Note: the PDK is modified. The flow below ran on ASAP7 with modified .lib files, in which the cells' delays, pin capacitances and power were randomly rescaled. The results are therefore not those of the original ASAP7. The other PDK files (.lef, .gds, wire RC) are unchanged.

[config.mk]
export PLATFORM = asap7
export DESIGN_NAME = instr_fetch_ctrl
export DESIGN_NICKNAME = d
export VERILOG_FILES = /design/src/rtl/fetch_pkg.sv /design/src/rtl/fetch_fifo.sv /design/src/rtl/instr_fetch_ctrl.sv
export SDC_FILE = /design/constraint.sdc
export NUM_CORES = 1
export LEC_CHECK = 0
export BUFFER_PORTS_ARGS = -buffer_cell BUFx2_ASAP7_75t_R
export CAP_MARGIN = 20
export CELL_PAD_IN_SITES_DETAIL_PLACEMENT = 0
export CELL_PAD_IN_SITES_GLOBAL_PLACEMENT = 1
export CORE_MARGIN = 1
export CORE_UTILIZATION = 44
export CORNER = WC
export CTS_BUF_LIST = BUFx4_ASAP7_75t_R BUFx8_ASAP7_75t_R
export DETAILED_ROUTE_END_ITERATION = 16
export PLACE_DENSITY = 0.79
export SLEW_MARGIN = 25
export SYNTH_ARGS = -nofsm -noshare
export SYNTH_HDL_FRONTEND = slang
export SYNTH_SLANG_ARGS = --single-unit
export WC_NLDM_LIB_FILES = /design/modified/asap7sc7p5t_AO_RVT_SS_nldm_211120.lib /design/modified/asap7sc7p5t_INVBUF_RVT_SS_nldm_220122.lib /design/modified/asap7sc7p5t_OA_RVT_SS_nldm_211120.lib /design/modified/asap7sc7p5t_SIMPLE_RVT_SS_nldm_211120.lib /design/modified/asap7sc7p5t_SEQ_RVT_SS_nldm_220123.lib
[constraint.sdc]
# times in ps, capacitances in fF
create_clock -name clk -period 1490 [get_ports clk]
set_input_delay 447 -clock clk [delete_from_list [all_inputs] [get_ports clk]]
set_output_delay 447 -clock clk [all_outputs]
set_load 1 [all_outputs]
[src/rtl/fetch_pkg.sv]
// fetch_pkg: shared definitions for the instruction fetch controller.
//   fetch_state_e : controller state encoding (S_IDLE, S_WAIT, S_HOLD)
//   INSTR_BYTES   : bytes per instruction word
//   PC_INC        : pc step between sequential fetches
//   CNT_W         : width of the settle counter (holds 0..15)
//   misaligned()  : true when a byte address is not word aligned
package fetch_pkg;

    typedef enum logic [1:0] {
        S_IDLE = 2'd0,
        S_WAIT = 2'd1,
        S_HOLD = 2'd2
    } fetch_state_e;

    localparam int INSTR_BYTES = 4;
    localparam int PC_INC      = INSTR_BYTES;
    localparam int CNT_W       = 4;

    function automatic logic misaligned(input logic [1:0] lsb);
        return lsb != 2'b00;
    endfunction

endpackage

[src/rtl/fetch_fifo.sv]
// fetch_fifo: synchronous prefetch FIFO with a registered head.
//   clk, reset : clock, asynchronous active-high reset
//   flush      : discard all entries (head data register holds its value)
//   push/wdata : write one entry (accepted when not full, or full with pop)
//   pop        : consume the head entry (ignored when empty)
//   rdata      : registered head entry, holds last value while empty
//   full/empty : occupancy flags
//   count      : number of stored entries, 0..DEPTH
module fetch_fifo #(
    parameter int WIDTH = 96,
    parameter int DEPTH = 2,
    localparam int PTR_W   = $clog2(DEPTH),
    localparam int COUNT_W = $clog2(DEPTH + 1)
) (
    input  logic               clk,
    input  logic               reset,
    input  logic               flush,
    input  logic               push,
    input  logic [WIDTH-1:0]   wdata,
    input  logic               pop,
    output logic [WIDTH-1:0]   rdata,
    output logic               full,
    output logic               empty,
    output logic [COUNT_W-1:0] count
);

    logic [WIDTH-1:0]   mem [DEPTH];
    logic [PTR_W-1:0]   rd_ptr;
    logic [PTR_W-1:0]   wr_ptr;
    logic [PTR_W-1:0]   rd_nxt;
    logic [COUNT_W-1:0] cnt_nxt;
    logic [WIDTH-1:0]   head_nxt;
    logic               do_push;
    logic               do_pop;

    assign full  = (count == COUNT_W'(DEPTH));
    assign empty = (count == '0);

    always_comb begin
        do_pop   = pop && !empty;
        do_push  = push && (!full || do_pop);
        rd_nxt   = rd_ptr + PTR_W'(do_pop);
        cnt_nxt  = count + COUNT_W'(do_push) - COUNT_W'(do_pop);
        head_nxt = rdata;
        // The head register is loaded with whatever entry will sit at the
        // read pointer after this edge. When the FIFO drains to nothing in
        // this cycle and is refilled at once, that entry is still on wdata.
        if (cnt_nxt != '0) begin
            if (do_push && (count == COUNT_W'(do_pop)))
                head_nxt = wdata;
            else
                head_nxt = mem[rd_nxt];
        end
    end

    always_ff @(posedge clk or posedge reset) begin
        if (reset) begin
            rd_ptr <= '0;
            wr_ptr <= '0;
            count  <= '0;
            rdata  <= '0;
        end else if (flush) begin
            rd_ptr <= '0;
            wr_ptr <= '0;
            count  <= '0;
        end else begin
            rd_ptr <= rd_nxt;
            wr_ptr <= wr_ptr + PTR_W'(do_push);
            count  <= cnt_nxt;
            rdata  <= head_nxt;
        end
    end

    // Storage carries data only; occupancy is tracked by count.
    always_ff @(posedge clk) begin
        if (do_push && !flush)
            mem[wr_ptr] <= wdata;
    end

endmodule

[src/rtl/instr_fetch_ctrl.sv]
// instr_fetch_ctrl: owns the pc, drives the instruction memory address,
// waits WAIT_CYCLES settle cycles per address, captures {pc, instruction}
// into a prefetch FIFO and presents it to decode over valid/ready.
//   clk, reset     : clock, asynchronous active-high reset
//   enable         : fetch permitted; low freezes fetch progress
//   imem_addr      : memory ReadAddress, always the pc register
//   imem_instr     : memory Instruction data
//   redirect       : branch/jump taken; flushes and reloads the pc
//   redirect_pc    : new fetch target (low two bits are dropped)
//   out_valid      : FIFO head valid
//   out_ready      : decode accepts the head
//   out_instr      : head instruction
//   out_pc         : head pc
//   busy           : controller is not idle
//   align_err      : sticky, a redirect target was not word aligned
module instr_fetch_ctrl
    import fetch_pkg::*;
#(
    parameter int                ADDR_W      = 64,
    parameter int                INSTR_W     = 32,
    parameter logic [ADDR_W-1:0] RESET_PC    = '0,
    parameter int                WAIT_CYCLES = 1,
    parameter int                FIFO_DEPTH  = 2
) (
    input  logic               clk,
    input  logic               reset,
    input  logic               enable,
    output logic [ADDR_W-1:0]  imem_addr,
    input  logic [INSTR_W-1:0] imem_instr,
    input  logic               redirect,
    input  logic [ADDR_W-1:0]  redirect_pc,
    output logic               out_valid,
    input  logic               out_ready,
    output logic [INSTR_W-1:0] out_instr,
    output logic [ADDR_W-1:0]  out_pc,
    output logic               busy,
    output logic               align_err
);

    localparam int               ENT_W     = ADDR_W + INSTR_W;
    localparam int               FCNT_W    = $clog2(FIFO_DEPTH + 1);
    localparam logic [CNT_W-1:0] WAIT_LOAD = CNT_W'(WAIT_CYCLES);

    fetch_state_e       state, state_nxt;
    logic [ADDR_W-1:0]  pc, pc_nxt;
    logic [CNT_W-1:0]   cnt, cnt_nxt;
    logic               align_err_nxt;

    logic               fifo_push;
    logic               fifo_pop;
    logic               fifo_flush;
    logic               fifo_full;
    logic               fifo_empty;
    logic [FCNT_W-1:0]  fifo_count;
    logic [ENT_W-1:0]   fifo_head;

    assign imem_addr = pc;
    assign busy      = (state != S_IDLE);
    assign out_valid = !fifo_empty;
    assign out_pc    = fifo_head[ENT_W-1 -: ADDR_W];
    assign out_instr = fifo_head[INSTR_W-1:0];

    // A handshake coinciding with a redirect is void: decode drops it and
    // the flush discards the entry anyway.
    assign fifo_pop = out_valid && out_ready && !redirect;

    always_comb begin
        state_nxt     = state;
        pc_nxt        = pc;
        cnt_nxt       = cnt;
        align_err_nxt = align_err;
        fifo_push     = 1'b0;
        fifo_flush    = 1'b0;

        if (redirect) begin
            fifo_flush = 1'b1;
            pc_nxt     = {redirect_pc[ADDR_W-1:2], 2'b00};
            cnt_nxt    = WAIT_LOAD;
            state_nxt  = enable ? S_WAIT : S_IDLE;
            if (misaligned(redirect_pc[1:0]))
                align_err_nxt = 1'b1;
        end else begin
            unique case (state)
                S_IDLE: begin
                    if (enable) begin
                        state_nxt = S_WAIT;
                        cnt_nxt   = WAIT_LOAD;
                    end
                end
                S_WAIT: begin
                    if (enable) begin
                        if (cnt != '0) begin
                            cnt_nxt = cnt - CNT_W'(1);
                        end else if (!fifo_full) begin
                            fifo_push = 1'b1;
                            pc_nxt    = pc + ADDR_W'(PC_INC);
                            cnt_nxt   = WAIT_LOAD;
                        end else begin
                            state_nxt = S_HOLD;
                        end
                    end else if (cnt == WAIT_LOAD) begin
                        // Nothing spent on this pc yet, so parking is free.
                        state_nxt = S_IDLE;
                    end
                end
                S_HOLD: begin
                    // Space includes a pop landing on the same edge as the push.
                    if (enable && ((fifo_count != FCNT_W'(FIFO_DEPTH)) || fifo_pop)) begin
                        fifo_push = 1'b1;
                        pc_nxt    = pc + ADDR_W'(PC_INC);
                        cnt_nxt   = WAIT_LOAD;
                        state_nxt = S_WAIT;
                    end
                end
                default: state_nxt = S_IDLE;
            endcase
        end
    end

    always_ff @(posedge clk or posedge reset) begin
        if (reset) begin
            state     <= S_IDLE;
            pc        <= RESET_PC;
            cnt       <= '0;
            align_err <= 1'b0;
        end else begin
            state     <= state_nxt;
            pc        <= pc_nxt;
            cnt       <= cnt_nxt;
            align_err <= align_err_nxt;
        end
    end

    fetch_fifo #(
        .WIDTH (ENT_W),
        .DEPTH (FIFO_DEPTH)
    ) u_fifo (
        .clk   (clk),
        .reset (reset),
        .flush (fifo_flush),
        .push  (fifo_push),
        .wdata ({pc, imem_instr}),
        .pop   (fifo_pop),
        .rdata (fifo_head),
        .full  (fifo_full),
        .empty (fifo_empty),
        .count (fifo_count)
    );

endmodule

[asap7_excerpts/config.mk]
# From asap7/config.mk (excerpt)
# The design's config.mk overrides what is set with ?=.
export DONT_USE_CELLS          = *x1p*_ASAP7* *xp*_ASAP7*
export DONT_USE_CELLS          += SDF* ICG*
export IO_PLACER_H             ?= M4
export IO_PLACER_V             ?= M5
export MIN_ROUTING_LAYER       ?= M2
export MIN_CLK_ROUTING_LAYER   ?= M4
export MAX_ROUTING_LAYER       ?= M7
[asap7_excerpts/tech.lef]
# From asap7/lef/asap7_tech_1x_201209.lef (excerpt)
LAYER M1
  TYPE ROUTING ;
  DIRECTION VERTICAL ;
  PITCH 0.036 ;
  WIDTH 0.018 ;
END M1
LAYER M2
  TYPE ROUTING ;
  DIRECTION HORIZONTAL ;
  WIDTH 0.018 ;
  PITCH 0.045 0.036 ;
END M2
LAYER M3
  TYPE ROUTING ;
  DIRECTION VERTICAL ;
  PITCH 0.036 ;
  WIDTH 0.018 ;
END M3
LAYER M4
  TYPE ROUTING ;
  DIRECTION HORIZONTAL ;
  PITCH 0.048 ;
  WIDTH 0.024 ;
END M4
LAYER M5
  TYPE ROUTING ;
  DIRECTION VERTICAL ;
  PITCH 0.048 ;
  WIDTH 0.024 ;
END M5
LAYER M6
  TYPE ROUTING ;
  DIRECTION HORIZONTAL ;
  PITCH 0.064 ;
  WIDTH 0.032 ;
END M6
LAYER M7
  TYPE ROUTING ;
  DIRECTION VERTICAL ;
  PITCH 0.064 ;
  WIDTH 0.032 ;
  TYPE ROUTING ;
  DIRECTION VERTICAL ;
END M7
# From asap7/lef/asap7sc7p5t_28_R_1x_220121a.lef (excerpt)
SITE asap7sc7p5t
  CLASS CORE ;
  SIZE 0.054 BY 0.270 ;
END asap7sc7p5t
[asap7_excerpts/setRC.tcl]
# From asap7/setRC.tcl (excerpt)
# kohm/um and fF/um, for estimates until the routed wires are extracted.
set_layer_rc -layer M2 -resistance 4.62311E-02 -capacitance 1.84542E-01
set_layer_rc -layer M3 -resistance 3.63251E-02 -capacitance 1.53955E-01
set_layer_rc -layer M4 -resistance 2.03083E-02 -capacitance 1.89434E-01
set_layer_rc -layer M5 -resistance 1.93005E-02 -capacitance 1.71593E-01
set_layer_rc -layer M6 -resistance 1.18619E-02 -capacitance 1.76146E-01
set_layer_rc -layer M7 -resistance 1.25311E-02 -capacitance 1.47030E-01
set_wire_rc -signal -resistance 3.23151E-02 -capacitance 1.73323E-01
set_wire_rc -clock -resistance 5.13971E-02 -capacitance 1.44549E-01
[asap7_excerpts/modified/cells.lib]
/* modified .lib: these are not the original PDK's values */
/* An excerpt, not the whole library; the values are the modified ones that the flow read. Cells:
   for some kinds of gate, the type with the most instances after synthesis. Some cells of the worst
   setup path after synthesis are included. Some of that path's arcs have their delay table, with
   only the index points near the path's slews and loads. Where several tables fit an arc's edges,
   the slowest sets its delay; tables that set no delay on this path are left out. The other tables
   are samples, cut to their first index points. All files have the units and conditions of the
   first. Other cells, attributes and tables are omitted. */
/* /design/modified/asap7sc7p5t_AO_RVT_SS_nldm_211120.lib (modified) */
library (asap7sc7p5t_AO_RVT_SS_nldm_211120) {
  delay_model : table_lookup;
  capacitive_load_unit (1,ff);
  leakage_power_unit : "1pW";
  time_unit : "1ps";
  voltage_unit : "1V";
  input_threshold_pct_fall : 50;
  input_threshold_pct_rise : 50;
  nom_voltage : 0.63;
  output_threshold_pct_fall : 50;
  output_threshold_pct_rise : 50;
  slew_lower_threshold_pct_fall : 10;
  slew_lower_threshold_pct_rise : 10;
  slew_upper_threshold_pct_fall : 90;
  slew_upper_threshold_pct_rise : 90;
  lu_table_template (delay_template_7x7_x1) {
    variable_1 : input_net_transition;
    variable_2 : total_output_net_capacitance;
  }
  power_lut_template (power_template_7x7_x1) {
    variable_1 : input_transition_time;
    variable_2 : total_output_net_capacitance;
  }
  cell (AO221x1_ASAP7_75t_R) {
    area : 0.1458;
    leakage_power () {
      value : 2375.55;
    }
    pin (Y) {
      direction : output;
      function : "(A1 * A2) + (B1 * B2) + (C)";
      internal_power () {
        related_pin : "C";
        when : "(!A1 * !A2 * !B1 * !B2)";
        rise_power (power_template_7x7_x1) {
          index_1 ("5, 10, 20");
          index_2 ("0.72, 1.44, 2.88");
          values ( \
            "0.0956693, 0.0989703, 0.101929", \
            "0.0941501, 0.0975331, 0.100603", \
            "0.0906373, 0.0934788, 0.0964698" \
          );
        }
      }
    }
    pin (A1) {
      direction : input;
      capacitance : 0.642618;
      rise_capacitance : 0.638449;
      fall_capacitance : 0.642618;
    }
    pin (A2) {
      direction : input;
      capacitance : 0.594862;
      rise_capacitance : 0.593526;
      fall_capacitance : 0.594862;
    }
    pin (B1) {
      direction : input;
      capacitance : 0.710974;
      rise_capacitance : 0.710811;
      fall_capacitance : 0.710974;
    }
    pin (B2) {
      direction : input;
      capacitance : 0.66306;
      rise_capacitance : 0.66306;
      fall_capacitance : 0.657046;
    }
    pin (C) {
      direction : input;
      capacitance : 0.658406;
      rise_capacitance : 0.652246;
      fall_capacitance : 0.658406;
    }
  }
  cell (AOI22x1_ASAP7_75t_R) {
    area : 0.1458;
    pin (Y) {
      direction : output;
      function : "(!A1 * !B1) + (!A1 * !B2) + (!A2 * !B1) + (!A2 * !B2)";
      timing () {
        related_pin : "B2";
        timing_sense : negative_unate;
        timing_type : combinational;
        when : "(!A1 * A2 * B1)";
        cell_rise (delay_template_7x7_x1) {
          index_1 ("10, 20");
          index_2 ("0.72, 1.44, 2.88, 5.76");
          values ( \
            "21.0949, 26.3657, 36.6576, 57.0223", \
            "23.8298, 29.1308, 39.4906, 59.9025" \
          );
        }
      }
    }
    pin (A1) {
      direction : input;
      capacitance : 1.45185;
      rise_capacitance : 1.45185;
      fall_capacitance : 1.43261;
    }
    pin (A2) {
      direction : input;
      capacitance : 1.64947;
      rise_capacitance : 1.64947;
      fall_capacitance : 1.64881;
    }
    pin (B1) {
      direction : input;
      capacitance : 1.32466;
      rise_capacitance : 1.32466;
      fall_capacitance : 1.32043;
    }
    pin (B2) {
      direction : input;
      capacitance : 1.52637;
      rise_capacitance : 1.51225;
      fall_capacitance : 1.52637;
    }
  }
}
/* /design/modified/asap7sc7p5t_INVBUF_RVT_SS_nldm_220122.lib (modified) */
library (asap7sc7p5t_INVBUF_RVT_SS_nldm_211120) {
  lu_table_template (delay_template_7x7_x1) {
    variable_1 : input_net_transition;
    variable_2 : total_output_net_capacitance;
  }
  cell (BUFx2_ASAP7_75t_R) {
    area : 0.0729;
    leakage_power () {
      value : 2602.54;
    }
    pin (Y) {
      direction : output;
      function : "A";
    }
    pin (A) {
      direction : input;
      capacitance : 0.59767;
      rise_capacitance : 0.59767;
      fall_capacitance : 0.597522;
    }
  }
  cell (BUFx3_ASAP7_75t_R) {
    area : 0.08748;
    pin (Y) {
      direction : output;
      function : "A";
      timing () {
        related_pin : "A";
        timing_sense : positive_unate;
        timing_type : combinational;
        cell_rise (delay_template_7x7_x1) {
          index_1 ("20, 40, 80");
          index_2 ("5.76, 11.52");
          values ( \
            "33.0633, 44.194", \
            "38.9755, 50.0983", \
            "47.8051, 59.013" \
          );
        }
      }
    }
    pin (A) {
      direction : input;
      capacitance : 0.693494;
      rise_capacitance : 0.693434;
      fall_capacitance : 0.693494;
    }
  }
  cell (INVx1_ASAP7_75t_R) {
    area : 0.04374;
    leakage_power () {
      value : 898.091;
    }
    pin (Y) {
      direction : output;
      function : "!A";
    }
    pin (A) {
      direction : input;
      capacitance : 0.856574;
      rise_capacitance : 0.856574;
      fall_capacitance : 0.855606;
    }
  }
  cell (INVx2_ASAP7_75t_R) {
    area : 0.05832;
    pin (Y) {
      direction : output;
      function : "!A";
      timing () {
        related_pin : "A";
        timing_sense : negative_unate;
        timing_type : combinational;
        cell_rise (delay_template_7x7_x1) {
          index_1 ("20, 40");
          index_2 ("2.88, 5.76");
          values ( \
            "21.5215, 31.8223", \
            "28.9076, 40.1426" \
          );
        }
      }
    }
    pin (A) {
      direction : input;
      capacitance : 1.64185;
      rise_capacitance : 1.64185;
      fall_capacitance : 1.63932;
    }
  }
}
/* /design/modified/asap7sc7p5t_OA_RVT_SS_nldm_211120.lib (modified) */
library (asap7sc7p5t_OA_RVT_SS_nldm_211120) {
  lu_table_template (delay_template_7x7_x1) {
    variable_1 : input_net_transition;
    variable_2 : total_output_net_capacitance;
  }
  power_lut_template (power_template_7x7_x1) {
    variable_1 : input_transition_time;
    variable_2 : total_output_net_capacitance;
  }
  cell (OA21x2_ASAP7_75t_R) {
    area : 0.10206;
    leakage_power () {
      value : 4317.53;
    }
    pin (Y) {
      direction : output;
      function : "(A1 * B) + (A2 * B)";
      timing () {
        related_pin : "A1";
        timing_sense : positive_unate;
        timing_type : combinational;
        cell_rise (delay_template_7x7_x1) {
          index_1 ("20, 40");
          index_2 ("1.44, 2.88");
          values ( \
            "33.4217, 38.915", \
            "39.636, 45.1101" \
          );
        }
      }
      internal_power () {
        related_pin : "B";
        when : "(!A1 * A2)";
        rise_power (power_template_7x7_x1) {
          index_1 ("5, 10");
          index_2 ("1.44, 2.88, 5.76");
          values ( \
            "0.152796, 0.159508, 0.165762", \
            "0.150658, 0.157134, 0.163495" \
          );
        }
      }
    }
    pin (A1) {
      direction : input;
      capacitance : 0.692557;
      rise_capacitance : 0.686247;
      fall_capacitance : 0.692557;
    }
    pin (A2) {
      direction : input;
      capacitance : 0.732947;
      rise_capacitance : 0.732947;
      fall_capacitance : 0.731896;
    }
    pin (B) {
      direction : input;
      capacitance : 0.717671;
      rise_capacitance : 0.717671;
      fall_capacitance : 0.709488;
    }
  }
}
/* /design/modified/asap7sc7p5t_SIMPLE_RVT_SS_nldm_211120.lib (modified) */
library (asap7sc7p5t_SIMPLE_RVT_SS_nldm_211120) {
  lu_table_template (delay_template_7x7_x1) {
    variable_1 : input_net_transition;
    variable_2 : total_output_net_capacitance;
  }
  cell (AND3x1_ASAP7_75t_R) {
    area : 0.08748;
    leakage_power () {
      value : 2623.57;
    }
    pin (Y) {
      direction : output;
      function : "(A * B * C)";
    }
    pin (A) {
      direction : input;
      capacitance : 0.806542;
      rise_capacitance : 0.804158;
      fall_capacitance : 0.806542;
    }
    pin (B) {
      direction : input;
      capacitance : 0.751366;
      rise_capacitance : 0.751366;
      fall_capacitance : 0.737916;
    }
    pin (C) {
      direction : input;
      capacitance : 0.750204;
      rise_capacitance : 0.750204;
      fall_capacitance : 0.734156;
    }
  }
  cell (AND3x2_ASAP7_75t_R) {
    area : 0.10206;
    pin (Y) {
      direction : output;
      function : "(A * B * C)";
      timing () {
        related_pin : "C";
        timing_sense : positive_unate;
        timing_type : combinational;
        cell_rise (delay_template_7x7_x1) {
          index_1 ("40, 80");
          index_2 ("5.76, 11.52, 23.04");
          values ( \
            "62.228, 80.684, 115.856", \
            "68.9819, 87.5285, 122.714" \
          );
        }
      }
    }
    pin (A) {
      direction : input;
      capacitance : 0.80566;
      rise_capacitance : 0.805407;
      fall_capacitance : 0.80566;
    }
    pin (B) {
      direction : input;
      capacitance : 0.748939;
      rise_capacitance : 0.748939;
      fall_capacitance : 0.734946;
    }
    pin (C) {
      direction : input;
      capacitance : 0.797066;
      rise_capacitance : 0.797066;
      fall_capacitance : 0.781503;
    }
  }
  cell (NAND2x1_ASAP7_75t_R) {
    area : 0.08748;
    leakage_power () {
      value : 1489.05;
    }
    pin (Y) {
      direction : output;
      function : "(!A) + (!B)";
      timing () {
        related_pin : "A";
        timing_sense : negative_unate;
        timing_type : combinational;
        cell_rise (delay_template_7x7_x1) {
          index_1 ("5, 10, 20");
          index_2 ("0.72, 1.44");
          values ( \
            "22.3424, 29.4268", \
            "24.7965, 31.9418", \
            "30.0769, 37.1788" \
          );
        }
      }
    }
    pin (A) {
      direction : input;
      capacitance : 1.06363;
      rise_capacitance : 1.06363;
      fall_capacitance : 1.02628;
    }
    pin (B) {
      direction : input;
      capacitance : 1.06311;
      rise_capacitance : 1.063;
      fall_capacitance : 1.06311;
    }
  }
  cell (NOR2x1_ASAP7_75t_R) {
    area : 0.08748;
    leakage_power () {
      value : 1433.68;
    }
    pin (Y) {
      direction : output;
      function : "(!A * !B)";
      timing () {
        related_pin : "A";
        timing_sense : negative_unate;
        timing_type : combinational;
        cell_rise (delay_template_7x7_x1) {
          index_1 ("5, 10, 20");
          index_2 ("0.72, 1.44");
          values ( \
            "12.2713, 16.3634", \
            "13.7076, 17.83", \
            "16.1939, 20.3472" \
          );
        }
      }
    }
    pin (A) {
      direction : input;
      capacitance : 1.05303;
      rise_capacitance : 1.02266;
      fall_capacitance : 1.05303;
    }
    pin (B) {
      direction : input;
      capacitance : 1.07033;
      rise_capacitance : 1.07033;
      fall_capacitance : 1.0684;
    }
  }
  cell (OR2x2_ASAP7_75t_R) {
    area : 0.08748;
    leakage_power () {
      value : 1706.12;
    }
    pin (Y) {
      direction : output;
      function : "(A) + (B)";
      timing () {
        related_pin : "A";
        timing_sense : positive_unate;
        timing_type : combinational;
        cell_rise (delay_template_7x7_x1) {
          index_1 ("5, 10, 20");
          index_2 ("1.44, 2.88");
          values ( \
            "23.8542, 28.7064", \
            "25.5762, 30.4238", \
            "28.839, 33.674" \
          );
        }
      }
    }
    pin (A) {
      direction : input;
      capacitance : 0.510877;
      rise_capacitance : 0.501814;
      fall_capacitance : 0.510877;
    }
    pin (B) {
      direction : input;
      capacitance : 0.525767;
      rise_capacitance : 0.525767;
      fall_capacitance : 0.52468;
    }
  }
  cell (TIEHIx1_ASAP7_75t_R) {
    area : 0.04374;
    leakage_power () {
      value : 1.65892;
    }
    pin (H) {
      direction : output;
      function : "1";
    }
  }
  cell (XNOR2x2_ASAP7_75t_R) {
    area : 0.16038;
    leakage_power () {
      value : 2886.36;
    }
    pin (Y) {
      direction : output;
      function : "(A * B) + (!A * !B)";
      timing () {
        related_pin : "A";
        timing_sense : positive_unate;
        timing_type : combinational;
        when : "B";
        cell_rise (delay_template_7x7_x1) {
          index_1 ("5, 10");
          index_2 ("1.44, 2.88");
          values ( \
            "35.7707, 42.3723", \
            "37.2553, 43.8591" \
          );
        }
      }
    }
    pin (A) {
      direction : input;
      capacitance : 1.29916;
      rise_capacitance : 1.29798;
      fall_capacitance : 1.29916;
    }
    pin (B) {
      direction : input;
      capacitance : 1.23666;
      rise_capacitance : 1.23666;
      fall_capacitance : 1.11405;
    }
  }
}
/* /design/modified/asap7sc7p5t_SEQ_RVT_SS_nldm_220123.lib (modified) */
library (asap7sc7p5t_SEQ_RVT_SS_nldm_220123) {
  lu_table_template (delay_template_7x7) {
    variable_1 : input_net_transition;
    variable_2 : total_output_net_capacitance;
  }
  power_lut_template (passive_power_template_7x1) {
    variable_1 : input_transition_time;
  }
  cell (DFFHQNx1_ASAP7_75t_R) {
    area : 0.2916;
    leakage_power () {
      value : 3431.58;
    }
    pin (QN) {
      direction : output;
      function : "IQN";
      timing () {
        related_pin : "CLK";
        timing_sense : non_unate;
        timing_type : rising_edge;
        cell_rise (delay_template_7x7) {
          index_1 ("5, 10, 20");
          index_2 ("0.72, 1.44, 2.88");
          values ( \
            "95.762, 106.383, 123.775", \
            "98.2737, 108.888, 126.288", \
            "103.389, 113.996, 131.39" \
          );
        }
      }
    }
    pin (CLK) {
      direction : input;
      capacitance : 0.571697;
      rise_capacitance : 0.571606;
      fall_capacitance : 0.571697;
      internal_power () {
        when : "(!D * !QN)";
        fall_power (passive_power_template_7x1) {
          index_1 ("5, 10");
          values ( \
            "0.654388, 0.651339" \
          );
        }
      }
    }
    pin (D) {
      direction : input;
      capacitance : 0.671649;
      rise_capacitance : 0.671649;
      fall_capacitance : 0.663881;
    }
    ff (IQN,IQNN) {
      clocked_on : "CLK";
      next_state : "!D";
    }
  }
}
(results with the modified .lib)
* Cells and area after synthesis, for the excerpt's cell types
** Instances and area
- OA21x2 :: number 256, area of all instances 26.127 um^2
- DFFHQNx1 :: number 188, area of all instances 54.821 um^2
- INVx1 :: number 186, area of all instances 8.136 um^2
- BUFx2 :: number 175, area of all instances 12.758 um^2
- AO221x1 :: number 157, area of all instances 22.891 um^2
- NAND2x1 :: number 144, area of all instances 12.597 um^2
- AND3x1 :: number 140, area of all instances 12.247 um^2
- NOR2x1 :: number 77, area of all instances 6.736 um^2
- OR2x2 :: number 33, area of all instances 2.887 um^2
- BUFx3 :: number 23, area of all instances 2.012 um^2
- XNOR2x2 :: number 15, area of all instances 2.406 um^2
- AOI22x1 :: number 8, area of all instances 1.166 um^2
- AND3x2 :: number 2, area of all instances 0.204 um^2
- INVx2 :: number 2, area of all instances 0.117 um^2
- TIEHIx1 :: number 1, area of all instances 0.044 um^2
- other types (27) :: number 620, area of all instances 112.558 um^2
- total :: number 2027, area of all instances 277.705 um^2

* Worst setup path after synthesis, arc by arc
OpenSTA, ideal clock, no wires.
** Start of the path
- Kind :: input to register
- Input arrival :: 447.0 ps
** Arc by arc
- BUFx2 :: timing arc A->Y, edge in and out fall->fall, input transition 0.0 ps, output load 5.59 fF, arc delay 33.5 ps
- INVx2 :: timing arc A->Y, edge in and out fall->rise, input transition 30.5 ps, output load 4.32 fF, arc delay 30.8 ps
- AND3x2 :: timing arc C->Y, edge in and out rise->rise, input transition 41.0 ps, output load 6.23 fF, arc delay 63.9 ps
- AOI221x1 :: timing arc B1->Y, edge in and out rise->fall, input transition 53.6 ps, output load 4.22 fF, arc delay 73.2 ps
- OA211x2 :: timing arc A1->Y, edge in and out fall->fall, input transition 109.0 ps, output load 0.69 fF, arc delay 64.3 ps
- BUFx3 :: timing arc A->Y, edge in and out fall->fall, input transition 19.8 ps, output load 4.51 fF, arc delay 32.2 ps
- AOI22x1 :: timing arc B2->Y, edge in and out fall->rise, input transition 19.8 ps, output load 2.49 fF, arc delay 36.6 ps
- BUFx3 :: timing arc A->Y, edge in and out rise->rise, input transition 62.3 ps, output load 10.67 fF, arc delay 53.4 ps
- BUFx6f :: timing arc A->Y, edge in and out rise->rise, input transition 50.1 ps, output load 6.86 fF, arc delay 35.3 ps
- OA21x2 :: timing arc A1->Y, edge in and out rise->rise, input transition 20.7 ps, output load 0.68 fF, arc delay 30.7 ps
** End of the path
- Arrival time :: 900.9 ps
- Data required time :: 1442.5 ps
- Setup slack :: 541.6 ps

(results with the modified .lib)
==> qor.csv <==
stage,metric,value,unit
setup_path,cp-end-kind,flip-flop,
die,die_h,27.1,um
status,status,completed,
grt,grt_max_degree,96,
detailed_routing,route.m3.wl,3480,um
power_and_ir_drop,seqPwrFrac,45.0,%
detailed_routing,drc,0,
clock_network,clk_latency,111,ps
clock_network,h-tree-depth,2,
clock_network,cts_setup_buffers,0,
yosys,syn_area,278,um^2
yosys,synth_cell_types,42,
yosys,yosysTopAreaCellShare,22.8,%
timing,rsz0062_at_grt,no,
die,dieArea,736,um^2
grt,track_usage,11.7,%
setup_path,start_kind,input pin,
finish,nets,2453,
clock_network,cts_buffers,45,
setup_path,cp_max_fo,57,
yosys,synth_ff_type,DFFHQNx1,
clock_network,postCtsResizedCells,0,
setup_path,critPathKind,input pin to flip-flop,
timing,finalClockSkew,8.78,ps
timing,tightest_slew,261,ps
yosys,ys_seq_area_share,42.5,%
detailed_routing,routed-wl-m4,964,um
die,core-area,622,um^2
clock_network,cts_buffer_depth,3,
finish,final_common_cell,BUFx2,
clock_network,cts_hold_buf,0,
timing,final_hold_viol_count,0,
detailed_routing,routed_wl,7380,um
yosys,yosysTopAreaCell,DFFASRHQNx1,
clock_network,clkSlewWorstSetupHoldPaths,22,ps
run,max-cap-violations,0,
die,num_rows,92,
detailed_routing,highest_layer,M5,
power_and_ir_drop,p_int,0.866,mW
finish,fillers,3166,
power_and_ir_drop,p_leak,4640,nW
yosys,synth.area.top_cells,"DFFASRHQNx1 (23%), DFFHQNx1 (20%), OA21x2 (9.4%)",
yosys,yosysWarnings,1,
yosys,synth-seq-cells,355,
timing,finalSetupTns,0,ps
timing,slew_viol_final,0,
power_and_ir_drop,swShare,25.7,%
detailed_routing,wl_per_cell,2.87,um
timing,clock.fmax,0.862,GHz
detailed_routing,drt_iter0_drc,802,
placement,dp_hpwl,4770,um
finish,n_antenna_cell,0,
die,initial_core_util,44.6,%
power_and_ir_drop,clkPwrFrac,23.5,%
grt,first_global_vias,19318,
finish,final_cell_mix,"BUFx2 (270), OA21x2 (256), DFFHQNx1 (188)",
grt,grt_pass1_wl,11000,um
timing,slew_headroom,18.4,%
finish,utilization,50.7,%
clock_network,numClockSinks,355,
detailed_routing,drtAntennaViolNets,0,
die,die_x,27.1,um
yosys,synth_cells,2027,
power_and_ir_drop,pwr-share-comb,31.5,%
placement,gp_congestion,0.565,
detailed_routing,wl_m2,2700,um
clock_network,cts_tree,built,
detailed_routing,firstDrtPassIters,5,
grt,gr-total-overflow,0,
finish,layout-drive-gt1-share,32.4,%
timing,finalCriticalPeriod,1160,ps
setup_path,cp.required,1555,ps
placement,port_buffers,259,
finish,areaGrowthSynthToFinish,13.6,%
die,pin_count,264,
clock_network,cts-root-buf,BUFx8,
yosys,syn_area_per_cell,0.137,um^2
timing,min_period_over_period,77.8,%
timing,finalSetupViolations,0,
power_and_ir_drop,ir_worst_vdd,1.19,mV
yosys,async_reset_ff_share,47.0,%
detailed_routing,post_drt_via_cell_ratio,8.35,
min_path,hold_class,flip-flop to flip-flop,
power_and_ir_drop,pwr_density_cell,3720,nW/um^2
power_and_ir_drop,p_switching,0.302,mW
setup_path,arrival,1225,ps
detailed_routing,via_count,21473,
[cells in the mapped netlist, types with 26 or more instances]
library cell  instances
OA21x2              256
DFFHQNx1            188
INVx1               186
BUFx2               175
DFFASRHQNx1         167
AO221x1             157
AO21x1              146
NAND2x1             144
AND3x1              140
NOR2x1               77
OAI21x1              73
AOI21x1              41
OR2x2                33
OR3x1                32
OR4x1                28
OA211x2              26
[routing by layer]
metal	vias up	track usage [%]
M3	1764	22.9
M4	244	3.70
M5	0	2.35
M7	-	0
M1	7670	-
M2	11795	28.2
M6	0	0
[power groups by stage]
stage	combinational (mW)	sequential (mW)	clock [mW]
after floorplan	0.287	0.530	0
final	0.370	0.528	0.275
after detailed placement	0.368	0.536	0
after CTS	0.370	0.527	0.277
after global placement	0.365	0.535	0
after global routing	0.386	0.531	0.285
[sequential cells by signal (all words and copies together) (netlist names)]
register and count:
align_err 1, imem_addr 62, state 2, u_fifo.rdata 94, u_fifo.wr_ptr 1, cnt 4, u_fifo.mem 188, u_fifo.count 2
u_fifo.rd_ptr 1
[worst max-delay path: stages]
cell	delay (ps)
BUFx3	56
INVx6	107
AND3x2	88
AO221x2	143
XNOR2x2	105
AOI22x1	34
BUFx5	78
BUFx16f	53
OA21x2	43
[cell families (layout without fill, tap and decap cells)]
family,count (synthesis),in the layout,synth area share [%]
compound gates,762,762,31.6
simple gates,500,500,16.3
buf+inv,393,585,8.66
flops,355,355,42.5
xor+xnor,15,15,0.866
other cells,2,171,0.0315
[cell type report]
class | instances | area [um^2] | share of cell area (%)
Multi-Input combinational cell | 1277 | 135 | 42.9
Sequential cell | 355 | 118 | 37.4
Timing Repair Buffer | 314 | 28.3 | 8.98
Clock buffer | 80 | 12.2 | 3.88
Inverter | 188 | 8.38 | 2.66
Tie cell | 171 | 7.48 | 2.37
Tap cell | 184 | 5.37 | 1.70
Clock inverter | 3 | 0.190 | 0.0601
[path summary, 6_finish.rpt]
path | from | endpoint | slack (ps) | cells past startpoint
max | redirect | u_fifo.rdata[52] | 330 | 9
min reg2reg | cnt[3] | cnt[3] | 128 | 1
min | cnt[3] | cnt[3] | 128 | 1
max in group asynchronous | reset | imem_addr[47] | 871 | 3
max reg2reg | state[0] | u_fifo.rdata[52] | 584 | 8
min in group asynchronous | reset | u_fifo.rdata[19] | 375 | 2
[through the flow]
step                      std cells  power [mW]  cell area [um^2]  setup slack [ps]  hold WS [ps]
after global placement         2469       0.900               297               232           128
final                          2572        1.17               316               330           128
after floorplan                2196       0.818               285               472           120
after CTS                      2559        1.17               311               353           129
after detailed placement       2476       0.904               299               233           127
after global routing           2572        1.20               316               326           137
Note: power is estimated with default switching activity, not from simulation.
